File: config.mk
export PLATFORM = asap7
export DESIGN_NAME = ser3_deframer
export DESIGN_NICKNAME = d
export VERILOG_FILES = /design/src/rtl/ser3_deframer.sv
export SDC_FILE = /design/constraint.sdc
export NUM_CORES = 1
export LEC_CHECK = 0
export ABC_CLOCK_PERIOD_IN_PS = 152
export BUFFER_PORTS_ARGS = -buffer_cell BUFx2_ASAP7_75t_R
export CAP_MARGIN = 0
export CORE_MARGIN = 2
export CORE_UTILIZATION = 35
export CORNER = BC
export DETAILED_ROUTE_END_ITERATION = 7
export GPL_TIMING_DRIVEN = 0
export PLACE_DENSITY = 0.66
export SLEW_MARGIN = 40
export SYNTH_ARGS = -nofsm -noshare
export SYNTH_HDL_FRONTEND = slang
export SYNTH_SLANG_ARGS = --single-unit
File: constraint.sdc
# times in ps, capacitances in fF
create_clock -name in_CLK -period 152 [get_ports in_CLK]
set_input_delay 7.6 -clock in_CLK [delete_from_list [all_inputs] [get_ports in_CLK]]
set_output_delay 7.6 -clock in_CLK [all_outputs]
set_load 5 [all_outputs]
File: src/rtl/ser3_deframer.sv
// ser3_deframer: framed serial input to three registered data lanes.
// Frame in sample order: start (0), D0, D1, D2, then STOP_BITS ones.
// Only edges with in_EN high advance the receiver. A bad stop bit raises
// out_FERR, and the line must then return high before a new start bit counts.

module ser3_deframer #(
  parameter int unsigned STOP_BITS = 1
) (
  input  logic in_CLK,
  input  logic in_RST,
  input  logic in_SER,
  input  logic in_EN,
  output logic out_A,
  output logic out_B,
  output logic out_C,
  output logic out_ALL,
  output logic out_VALID,
  output logic out_FERR,
  output logic out_BUSY
);

  localparam logic [1:0] StIdle  = 2'd0;
  localparam logic [1:0] StData  = 2'd1;
  localparam logic [1:0] StStop  = 2'd2;
  localparam logic [1:0] StBreak = 2'd3;

  // Counter value that marks the final stop sample.
  localparam logic [1:0] LastStop = 2'(STOP_BITS - 1);

  logic [1:0] state_q, state_d;
  logic [1:0] cnt_q, cnt_d;
  logic [2:0] hold_q, hold_d;
  logic [2:0] lanes_q, lanes_d;
  logic       all_q, all_d;
  logic       valid_q, valid_d;
  logic       ferr_q, ferr_d;
  logic       busy_q, busy_d;

  // Next-state logic; an unstrobed edge leaves everything unchanged.
  always_comb begin
    state_d = state_q;
    cnt_d   = cnt_q;
    hold_d  = hold_q;
    lanes_d = lanes_q;
    all_d   = all_q;
    valid_d = 1'b0;
    ferr_d  = 1'b0;

    if (in_EN) begin
      unique case (state_q)
        StIdle: begin
          if (!in_SER) begin
            state_d = StData;
            cnt_d   = 2'd0;
            hold_d  = 3'b000;
          end
        end

        StData: begin
          // Bit counter selects the holding-register slot for this sample.
          case (cnt_q)
            2'd0:    hold_d[0] = in_SER;
            2'd1:    hold_d[1] = in_SER;
            default: hold_d[2] = in_SER;
          endcase
          if (cnt_q == 2'd2) begin
            state_d = StStop;
            cnt_d   = 2'd0;
          end else begin
            cnt_d = cnt_q + 2'd1;
          end
        end

        StStop: begin
          if (in_SER) begin
            if (cnt_q == LastStop) begin
              lanes_d = hold_q;
              all_d   = &hold_q;
              valid_d = 1'b1;
              state_d = StIdle;
              cnt_d   = 2'd0;
            end else begin
              cnt_d = cnt_q + 2'd1;
            end
          end else begin
            // The lanes keep their last good frame.
            ferr_d  = 1'b1;
            state_d = StBreak;
            cnt_d   = 2'd0;
          end
        end

        StBreak: begin
          // A held-low line must go high before a new start bit is accepted.
          if (in_SER) begin
            state_d = StIdle;
          end
        end

        default: state_d = StIdle;
      endcase
    end

    busy_d = (state_d != StIdle);
  end

  // State and output registers with synchronous reset.
  always_ff @(posedge in_CLK) begin
    if (in_RST) begin
      state_q <= StIdle;
      cnt_q   <= 2'd0;
      hold_q  <= 3'b000;
      lanes_q <= 3'b000;
      all_q   <= 1'b0;
      valid_q <= 1'b0;
      ferr_q  <= 1'b0;
      busy_q  <= 1'b0;
    end else begin
      state_q <= state_d;
      cnt_q   <= cnt_d;
      hold_q  <= hold_d;
      lanes_q <= lanes_d;
      all_q   <= all_d;
      valid_q <= valid_d;
      ferr_q  <= ferr_d;
      busy_q  <= busy_d;
    end
  end

  assign out_A     = lanes_q[0];
  assign out_B     = lanes_q[1];
  assign out_C     = lanes_q[2];
  assign out_ALL   = all_q;
  assign out_VALID = valid_q;
  assign out_FERR  = ferr_q;
  assign out_BUSY  = busy_q;

endmodule

# Word level (Yosys, flattened, before mapping)
# Index checks and enable logic that the tools add are counted.
[totals]
word_cells = 56
register_bits = 14
[classes]
n_addsub = 1
bitwise = 3
n_mux = 19
reduce_logical = 14
n_eq_ne = 9
[ops]
columns = ["operator", "n"]
rows = [
  ["2-bit two-way mux", 10],
  ["4-bit AND reduction", 4],
  ["2-bit one-hot mux with 4 select lines", 1],
  ["2-bit equality test, second input constant", 3],
  ["2-bit inequality test, second input constant", 3],
  ["2-bit one-hot mux with 3 select lines", 1],
  ["3-bit one-hot mux with 2 select lines", 1],
  ["3-bit AND reduction", 2],
  ["1-bit two-way mux", 5],
  ["2-bit by 1-bit equality test with 1-bit output, second input constant", 2],
  ["2-bit zero test", 2],
  ["2-bit nonzero test", 2],
  ["4-bit OR reduction", 1],
  ["3-bit two-way mux", 1],
  ["1-bit inverter", 3],
  ["3-bit nonzero test", 1],
  ["3-bit OR reduction", 1],
  ["2-bit by 1-bit adder with 2-bit output, second input constant", 1],
  ["2-bit by 1-bit inequality test with 1-bit output, second input constant", 1],
  ["2-bit OR reduction", 1],
]

# Logic depth before layout (Yosys ltp)
# Gate-level depths: netlist of the first run.
[logic_depth]
depth_word = 6
mapped_depth = 5
ltp_nobuf = 4

# Least setup slack after synthesis of the first run
# Ideal clock, no wire load.
[synth_path]
path_type = "reg-to-reg"
start = "register state_q[0]"
end = "register all_q, in the netlist out_ALL"
t_arrival_ps = 133.3
synth_period_minus_slack_ps = 147.7
required_ps = 137.6
n_path_buf = 1
slack_ps = 4.3
path_stages_with_launch = 6
cell_sequence = "DFFHQNx1 > BUFx6f > NAND2x2 > OR4x1 > OR4x1 > AOI21x1"
[synth_via]
elab_chain_len = 2
[synth_lines]
columns = ["item", "line_no", "source"]
rows = [
  ["from (decl)", "30", "logic [1:0] state_q, state_d;"],
  ["from (signal assigned)", "110", "state_q <= StIdle;"],
  ["from (signal assigned)", "119", "state_q <= state_d;"],
  ["2-bit equality test", "50", "unique case (state_q)"],
  ["4-bit AND reduction (no source line)", "-", ""],
  ["to (signal assigned)", "123", "all_q <= all_d;"],
  ["to (decl)", "34", "logic all_q, all_d;"],
]
# No other way between the ends.
# A chain may end at the register's enable or synchronous reset.

# Worst setup path after layout of the first run
# Ends and elaborated chain as after synthesis.

==> flow_metrics.py, run 1 <==
metrics = {
    "worst_setup_path": {
        "path_max_fanout": 6,
        "worstPathArrival_ps": 171,
        "rr_worst_depth": 5,
        "startpoint_type": "flop",
        "end_kind": "flop",
        "worstSetupPathType": "reg -> reg",
        "cp.required_ps": 174,
    },
    "route": {
        "viasPerCell": 5.39,
        "vias": 808,
        "wl_m2_um": 74,
        "dr_wl_m3_um": 96,
        "wl_per_cell_um": 1.30,
        "drt_iter0_drc": 19,
        "routed-wl-m4_um": 19,
        "wirelength_um": 195,
        "drt_first_pass_iters": 3,
        "drcViolationCount": 0,
        "drtAntennaViolNets": 0,
    },
    "logic_synthesis": {
        "synth_seq_area_share_pct": 36.4,
        "synth.most_common_cell": "INVx1",
        "yosys.area.top_type_share_pct": 36.4,
        "ys_top_cells_by_count": "INVx1, DFFHQNx1, NAND2x1",
        "synthesis.nets": 95,
        "synth_top_area_cell": "DFFHQNx1",
        "ys_types": 24,
        "syn_area_per_cell_um2": 0.123,
        "dominantRegCellSynth": "DFFHQNx1",
        "netlist_top_cells_area": "DFFHQNx1, NAND2x1, AO21x1",
        "synth_seq_cells": 14,
        "synthArstFlopShare_pct": 0,
        "yosys_warnings": 1,
        "synth_area_um2": 11.2,
        "syn_inst": 91,
    },
    "sta": {
        "max_freq_mhz": 6720,
        "worst_slew_pin_slew_ps": 38.2,
        "final-max-slew-violation-count": 0,
        "finClkSkew_ps": 1.67,
        "finalHoldViolCount": 0,
        "fin_crit_ps": 149,
        "fin_crit_sh_pct": 98.0,
        "finalSetupViolCount": 0,
        "grt_setup_unrepaired": "false",
        "relSlewSlack_pct": 88.1,
    },
    "clock_tree": {
        "htreeDepth": 1,
        "cts-buffers-inserted": 3,
        "cts_tree": "done",
        "ctsResizeCount": 0,
        "cts-root-buf": "BUFx2",
        "clkTransAtPathRegs_ps": 20,
        "worstSkewPairLatency_ps": 31,
        "cts.sinks": 14,
        "clk_path_buf_depth": 2,
    },
    "power": {
        "p_per_area_nw_per_um2": 20400,
        "p_leak_nw": 8.96,
        "total_power_mw": 0.284,
        "ir_worst_vdd_uv": 9510,
    },
    "hold_path": {
        "hold_depth": 3,
        "min_path_type": "in -> reg",
    },
    "layout": {
        "stdcell_count": 150,
        "fill_cells": 167,
        "drive_gt1_share_pct": 37.3,
        "diodes": 0,
        "nets": 115,
        "area_growth_syn_to_layout_pct": 23.8,
    },
    "die": {
        "fp.dieArea_um2": 93.4,
        "io_pins": 11,
        "rows": 20,
        "chipHeight_um": 9.66,
        "fp.coreArea_um2": 30.0,
        "initial_core_util_pct": 37.4,
        "die_x_um": 9.66,
    },
    "global_routing": {
        "gr-total-overflow": 0,
        "grt_max_degree": 11,
        "grt_pass1_vias": 762,
        "grt_pass1_wl_um": 333,
        "gr-usage-all-layers_pct": 2.78,
    },
    "status": {
        "status": "completed",
    },
    "placement": {
        "placement.io_buffers": 8,
        "dp_cells": 139,
        "gp_congestion": 0.475,
        "dp_hpwl_um": 153,
    },
    "flow_run": {
        "max_cap_violations": 0,
    },
}
worst paths after layout:
kind	from	slack (ps)	endpoint
worst min-delay path	in_RST	1	hold_q[1]
worst min register to register	out_ALL	49	out_ALL
worst max-delay path	state_q[0]	3	out_ALL
worst max register to register	state_q[0]	3	out_ALL
layer usage:
metal | share of wire (%) | GRT usage, % | up-vias
M7 | 0 | 0 | -
M6 | 0 | 0 | 0
M5 | 2.1 | 0.770 | 0
M4 | 9.7 | 1.70 | 7
M3 | 49 | 5.64 | 34
M2 | 38 | 5.39 | 421
M1 | - | - | 346
area by class of cell:
class / count / area, um^2 / share of cell area [%]
Clock buffer: 4 / 0.335 / 2.41
Timing Repair Buffer: 15 / 1.17 / 8.39
Tap cell: 40 / 1.17 / 8.39
Multi-Input combinational cell: 55 / 5.80 / 41.8
Inverter: 16 / 0.714 / 5.14
Buffer: 6 / 0.627 / 4.51
Sequential cell: 14 / 4.08 / 29.4
through the flow:
| stage | setup WS (ps) | area [um^2] | utilization (%) | setup TNS (ps) | hold slack (ps) |
|---|---|---|---|---|---|
| detailed placement | -1.30 | 13.0 | 43.2 | -1.30 | 25.5 |
| global placement | -0.257 | 13.0 | 43.2 | -0.257 | 25.7 |
| CTS | 2.05 | 13.6 | 45.4 | 0 | 0.530 |
| floorplan | 4.33 | 11.2 | - | 0 | 22.3 |
| global route | 0.0175 | 13.9 | 46.3 | 0 | 0.123 |
| finish | 3.08 | 13.9 | 46.3 | 0 | 0.956 |
flip-flops by register name (all words and copies together) (netlist names):
name / cells
hold_q: 3
cnt_q: 2
out_VALID: 1
out_ALL: 1
out_FERR: 1
out_BUSY: 1
lanes_q: 3
state_q: 2
critical path, cell delays in order, from the launching register on:
cell      delay [ps]
DFFHQNx1          47
BUFx6f            18
NAND2x2            8
OR4x1             28
OR4x1             29
AOI21x1            9
kinds of logic after synthesis:
kind of cell | count (synthesis) | synth area share [%]
and+or+nand+nor | 28 | 25.2
AOI/OAI and AO/OA | 27 | 26.5
buffers and inverters | 22 | 11.9
DFF | 14 | 36.4
cell usage in the layout, fill, tap and decap left out, drive strengths merged:
cell | Yosys | final
BUF | 6 | 25
INV | 16 | 16
DFFHQN | 14 | 14
NAND2 | 11 | 11
AO21 | 8 | 8
AOI21 | 6 | 6
OA211 | 5 | 5
AND2 | 4 | 4
OR4 | 4 | 4
OA21 | 3 | 3
OR3 | 3 | 3
AND5 | 3 | 3
AND3 | 2 | 2
AOI22 | 2 | 2
OAI22 | 1 | 1
OR2 | 1 | 1
AO22 | 1 | 1
OAI21 | 1 | 1
report_power, final:
group          internal (mW)  switching [mW]
combinational         0.0223          0.0271
clock                 0.0425          0.0475
sequential             0.142         0.00239
repair_timing:
item / CTS / global route
pin swaps: 1 / 1
cloned: 0 / 0
endpoints found under the setup margin: 1 / 2
setup buffers: 2 / 3
hold buffers: 2 / 0
hold endpoints to repair: 7 / 0
Power figures use the tool's default switching activity.
==> inputs of run 2 (changes only) <==
--- a/config.mk
+++ b/config.mk
@@ -9,11 +9,12 @@
 export BUFFER_PORTS_ARGS = -buffer_cell BUFx2_ASAP7_75t_R
 export CAP_MARGIN = 0
 export CORE_MARGIN = 2
-export CORE_UTILIZATION = 35
+export CORE_UTILIZATION = 50
 export CORNER = BC
+export CTS_CLUSTER_SIZE = 24
 export DETAILED_ROUTE_END_ITERATION = 7
 export GPL_TIMING_DRIVEN = 0
-export PLACE_DENSITY = 0.66
+export PLACE_DENSITY = 0.85
 export SLEW_MARGIN = 40
 export SYNTH_ARGS = -nofsm -noshare
 export SYNTH_HDL_FRONTEND = slang
==> run 2 against run 1 <==
Net effect: first-iteration DRC count did not move; clock-buffer cell count did not move; critical endpoint is now hold_q[1]; clock power rose by 0.4%; cell count fell by 4.0%.
==> flow_metrics.py, run 2 (synthesized netlist as in run 1, its figures left out) <==
metrics = {
    "sta": {
        "max_freq_mhz": 6790,
        "finClkSkew_ps": 1.68,
        "fin_crit_sh_pct": 96.9,
        "relSlewSlack_pct": 87.7,
        "hold_slack_ps": 8.24,
        "fin_crit_ps": 147,
        "finalHoldViolCount": 0,
        "grt_setup_unrepaired": "false",
        "worst_slew_pin_slew_ps": 39.3,
        "tns_ps": 0,
        "fin_ws_ps": 4.79,
        "finalSetupViolCount": 0,
        "final-max-slew-violation-count": 0,
    },
    "layout": {
        "diodes": 0,
        "final_common_cell": "BUFx2",
        "final_cell_mix": "BUFx2, INVx1, DFFHQNx1",
        "area_growth_syn_to_layout_pct": 23.6,
        "fin_area_um2": 13.9,
        "reg_top3": "hold_q (3), lanes_q (3)",
        "drive_gt1_share_pct": 39.3,
        "nets": 117,
    },
    "die": {
        "rows": 16,
        "initial_core_util_pct": 56.0,
        "io_pins": 11,
        "chipHeight_um": 8.74,
        "fp.coreArea_um2": 20.1,
        "fp.dieArea_um2": 76.4,
        "die_x_um": 8.74,
    },
    "route": {
        "drtAntennaViolNets": 0,
        "viasPerCell": 5.88,
        "vias": 846,
        "wirelength_um": 198,
        "drt_iter0_drc": 19,
        "drt_first_pass_iters": 4,
        "wl_m2_um": 79,
        "routed-wl-m4_um": 19,
        "dr_wl_m3_um": 95,
        "wl_per_cell_um": 1.38,
        "drcViolationCount": 0,
    },
    "power": {
        "total_power_mw": 0.286,
        "p_leak_nw": 9.18,
        "p_per_area_nw_per_um2": 20600,
        "ir_worst_vdd_uv": 6560,
    },
    "flow_run": {
        "max_cap_violations": 0,
    },
    "clock_tree": {
        "clk_path_buf_depth": 2,
        "worstSkewPairLatency_ps": 32,
        "cts_tree": "done",
        "htreeDepth": 1,
        "cts.sinks": 14,
        "cts-buffers-inserted": 3,
        "clkTransAtPathRegs_ps": 20,
        "cts-root-buf": "BUFx2",
    },
    "worst_setup_path": {
        "path_max_fanout": 6,
        "worstPathArrival_ps": 172,
        "rr_worst_depth": 5,
        "startpoint_type": "flop",
        "end_kind": "flop",
        "ff2ff_setup_slack_ps": 5,
        "cp.required_ps": 176,
        "reg2reg_to": "hold_q[1]",
        "worstSetupPathType": "reg -> reg",
        "setup.worst_path.end": "hold_q[1]",
        "r2r-start": "state_q[0]",
        "startpoint": "state_q[0]",
    },
    "global_routing": {
        "gr-usage-all-layers_pct": 3.37,
        "grt_max_degree": 11,
        "grt_pass1_vias": 767,
        "grt_pass1_wl_um": 340,
        "gr-total-overflow": 0,
    },
    "placement": {
        "gp_congestion": 0.498,
        "pre_cts_ws_ps": -0.479,
        "placement.io_buffers": 8,
        "dp_hpwl_um": 144,
        "postPlaceCellArea_um2": 12.7,
    },
    "hold_path": {
        "min_path_type": "in -> reg",
    },
    "status": {
        "status": "completed",
    },
}
[run 2: cell types whose count changed in the layout (fill, tap and decap cells not counted)]
cell	change
INVx1	-1
INVx2	+1
BUFx3	-1
BUFx6f	+1
BUFx2	+2
[run 2: worst min-delay path by stage]
stage                start        to  slack, ps  depth (start not counted)
floorplan           in_SER  out_FERR         22                          2
global placement    in_RST  cnt_q[1]         25                          2
detailed placement  in_RST  out_BUSY         25                          2
CTS                  in_EN  out_FERR          7                          3
global route         in_EN  out_FERR          8                          3
finish               in_EN  out_FERR          8                          3
[run 2: critical path, cell delays in order, from the launching register on]
cell      delay, ps
DFFHQNx1         45
BUFx6f           18
BUFx6f           13
OR3x1            24
OR4x1            30
AOI21x1           9
[run 2: cell type report]
| cell class | count | area (um^2) |
|---|---|---|
| Multi-Input combinational cell | 55 | 5.80 |
| Buffer | 6 | 0.627 |
| Fill cell | 106 | 6.18 |
| Timing Repair Buffer | 17 | 1.37 |
| Tap cell | 32 | 0.933 |
| Clock buffer | 4 | 0.335 |
| Inverter | 16 | 0.729 |
| Sequential cell | 14 | 4.08 |
[run 2: stage by stage]
stage	cells	util [%]
floorplan	91	-
global placement	131	63.5
detailed placement	131	63.5
CTS	141	67.8
global route	144	69.2
finish	144	69.2
[run 2: per-layer routing]
layer | GRT usage, % | vias to the layer above | part of all wire (%)
M7 | 0 | - | 0
M6 | 0 | 0 | 0
M5 | 1.44 | 0 | 2.0
M4 | 1.74 | 9 | 9.6
M3 | 6.47 | 42 | 48
M2 | 6.81 | 445 | 40
M1 | - | 350 | -
[run 2: timing repair]
item | in CTS | in global routing
gates resized for setup | 0 | 1
hold buffers | 4 | 0
pin swaps | 0 | 1
endpoints found under the hold margin | 7 | 0
setup endpoints to repair | 1 | 1
setup buffers | 2 | 3
[run 2: power breakdown]
part	switching, mW	total, mW	internal, mW
logic	0.0276	0.0509	0.0233
registers	0.00239	0.145	0.142
clock network	0.0479	0.0904	0.0425
total	0.0779	0.286	0.208
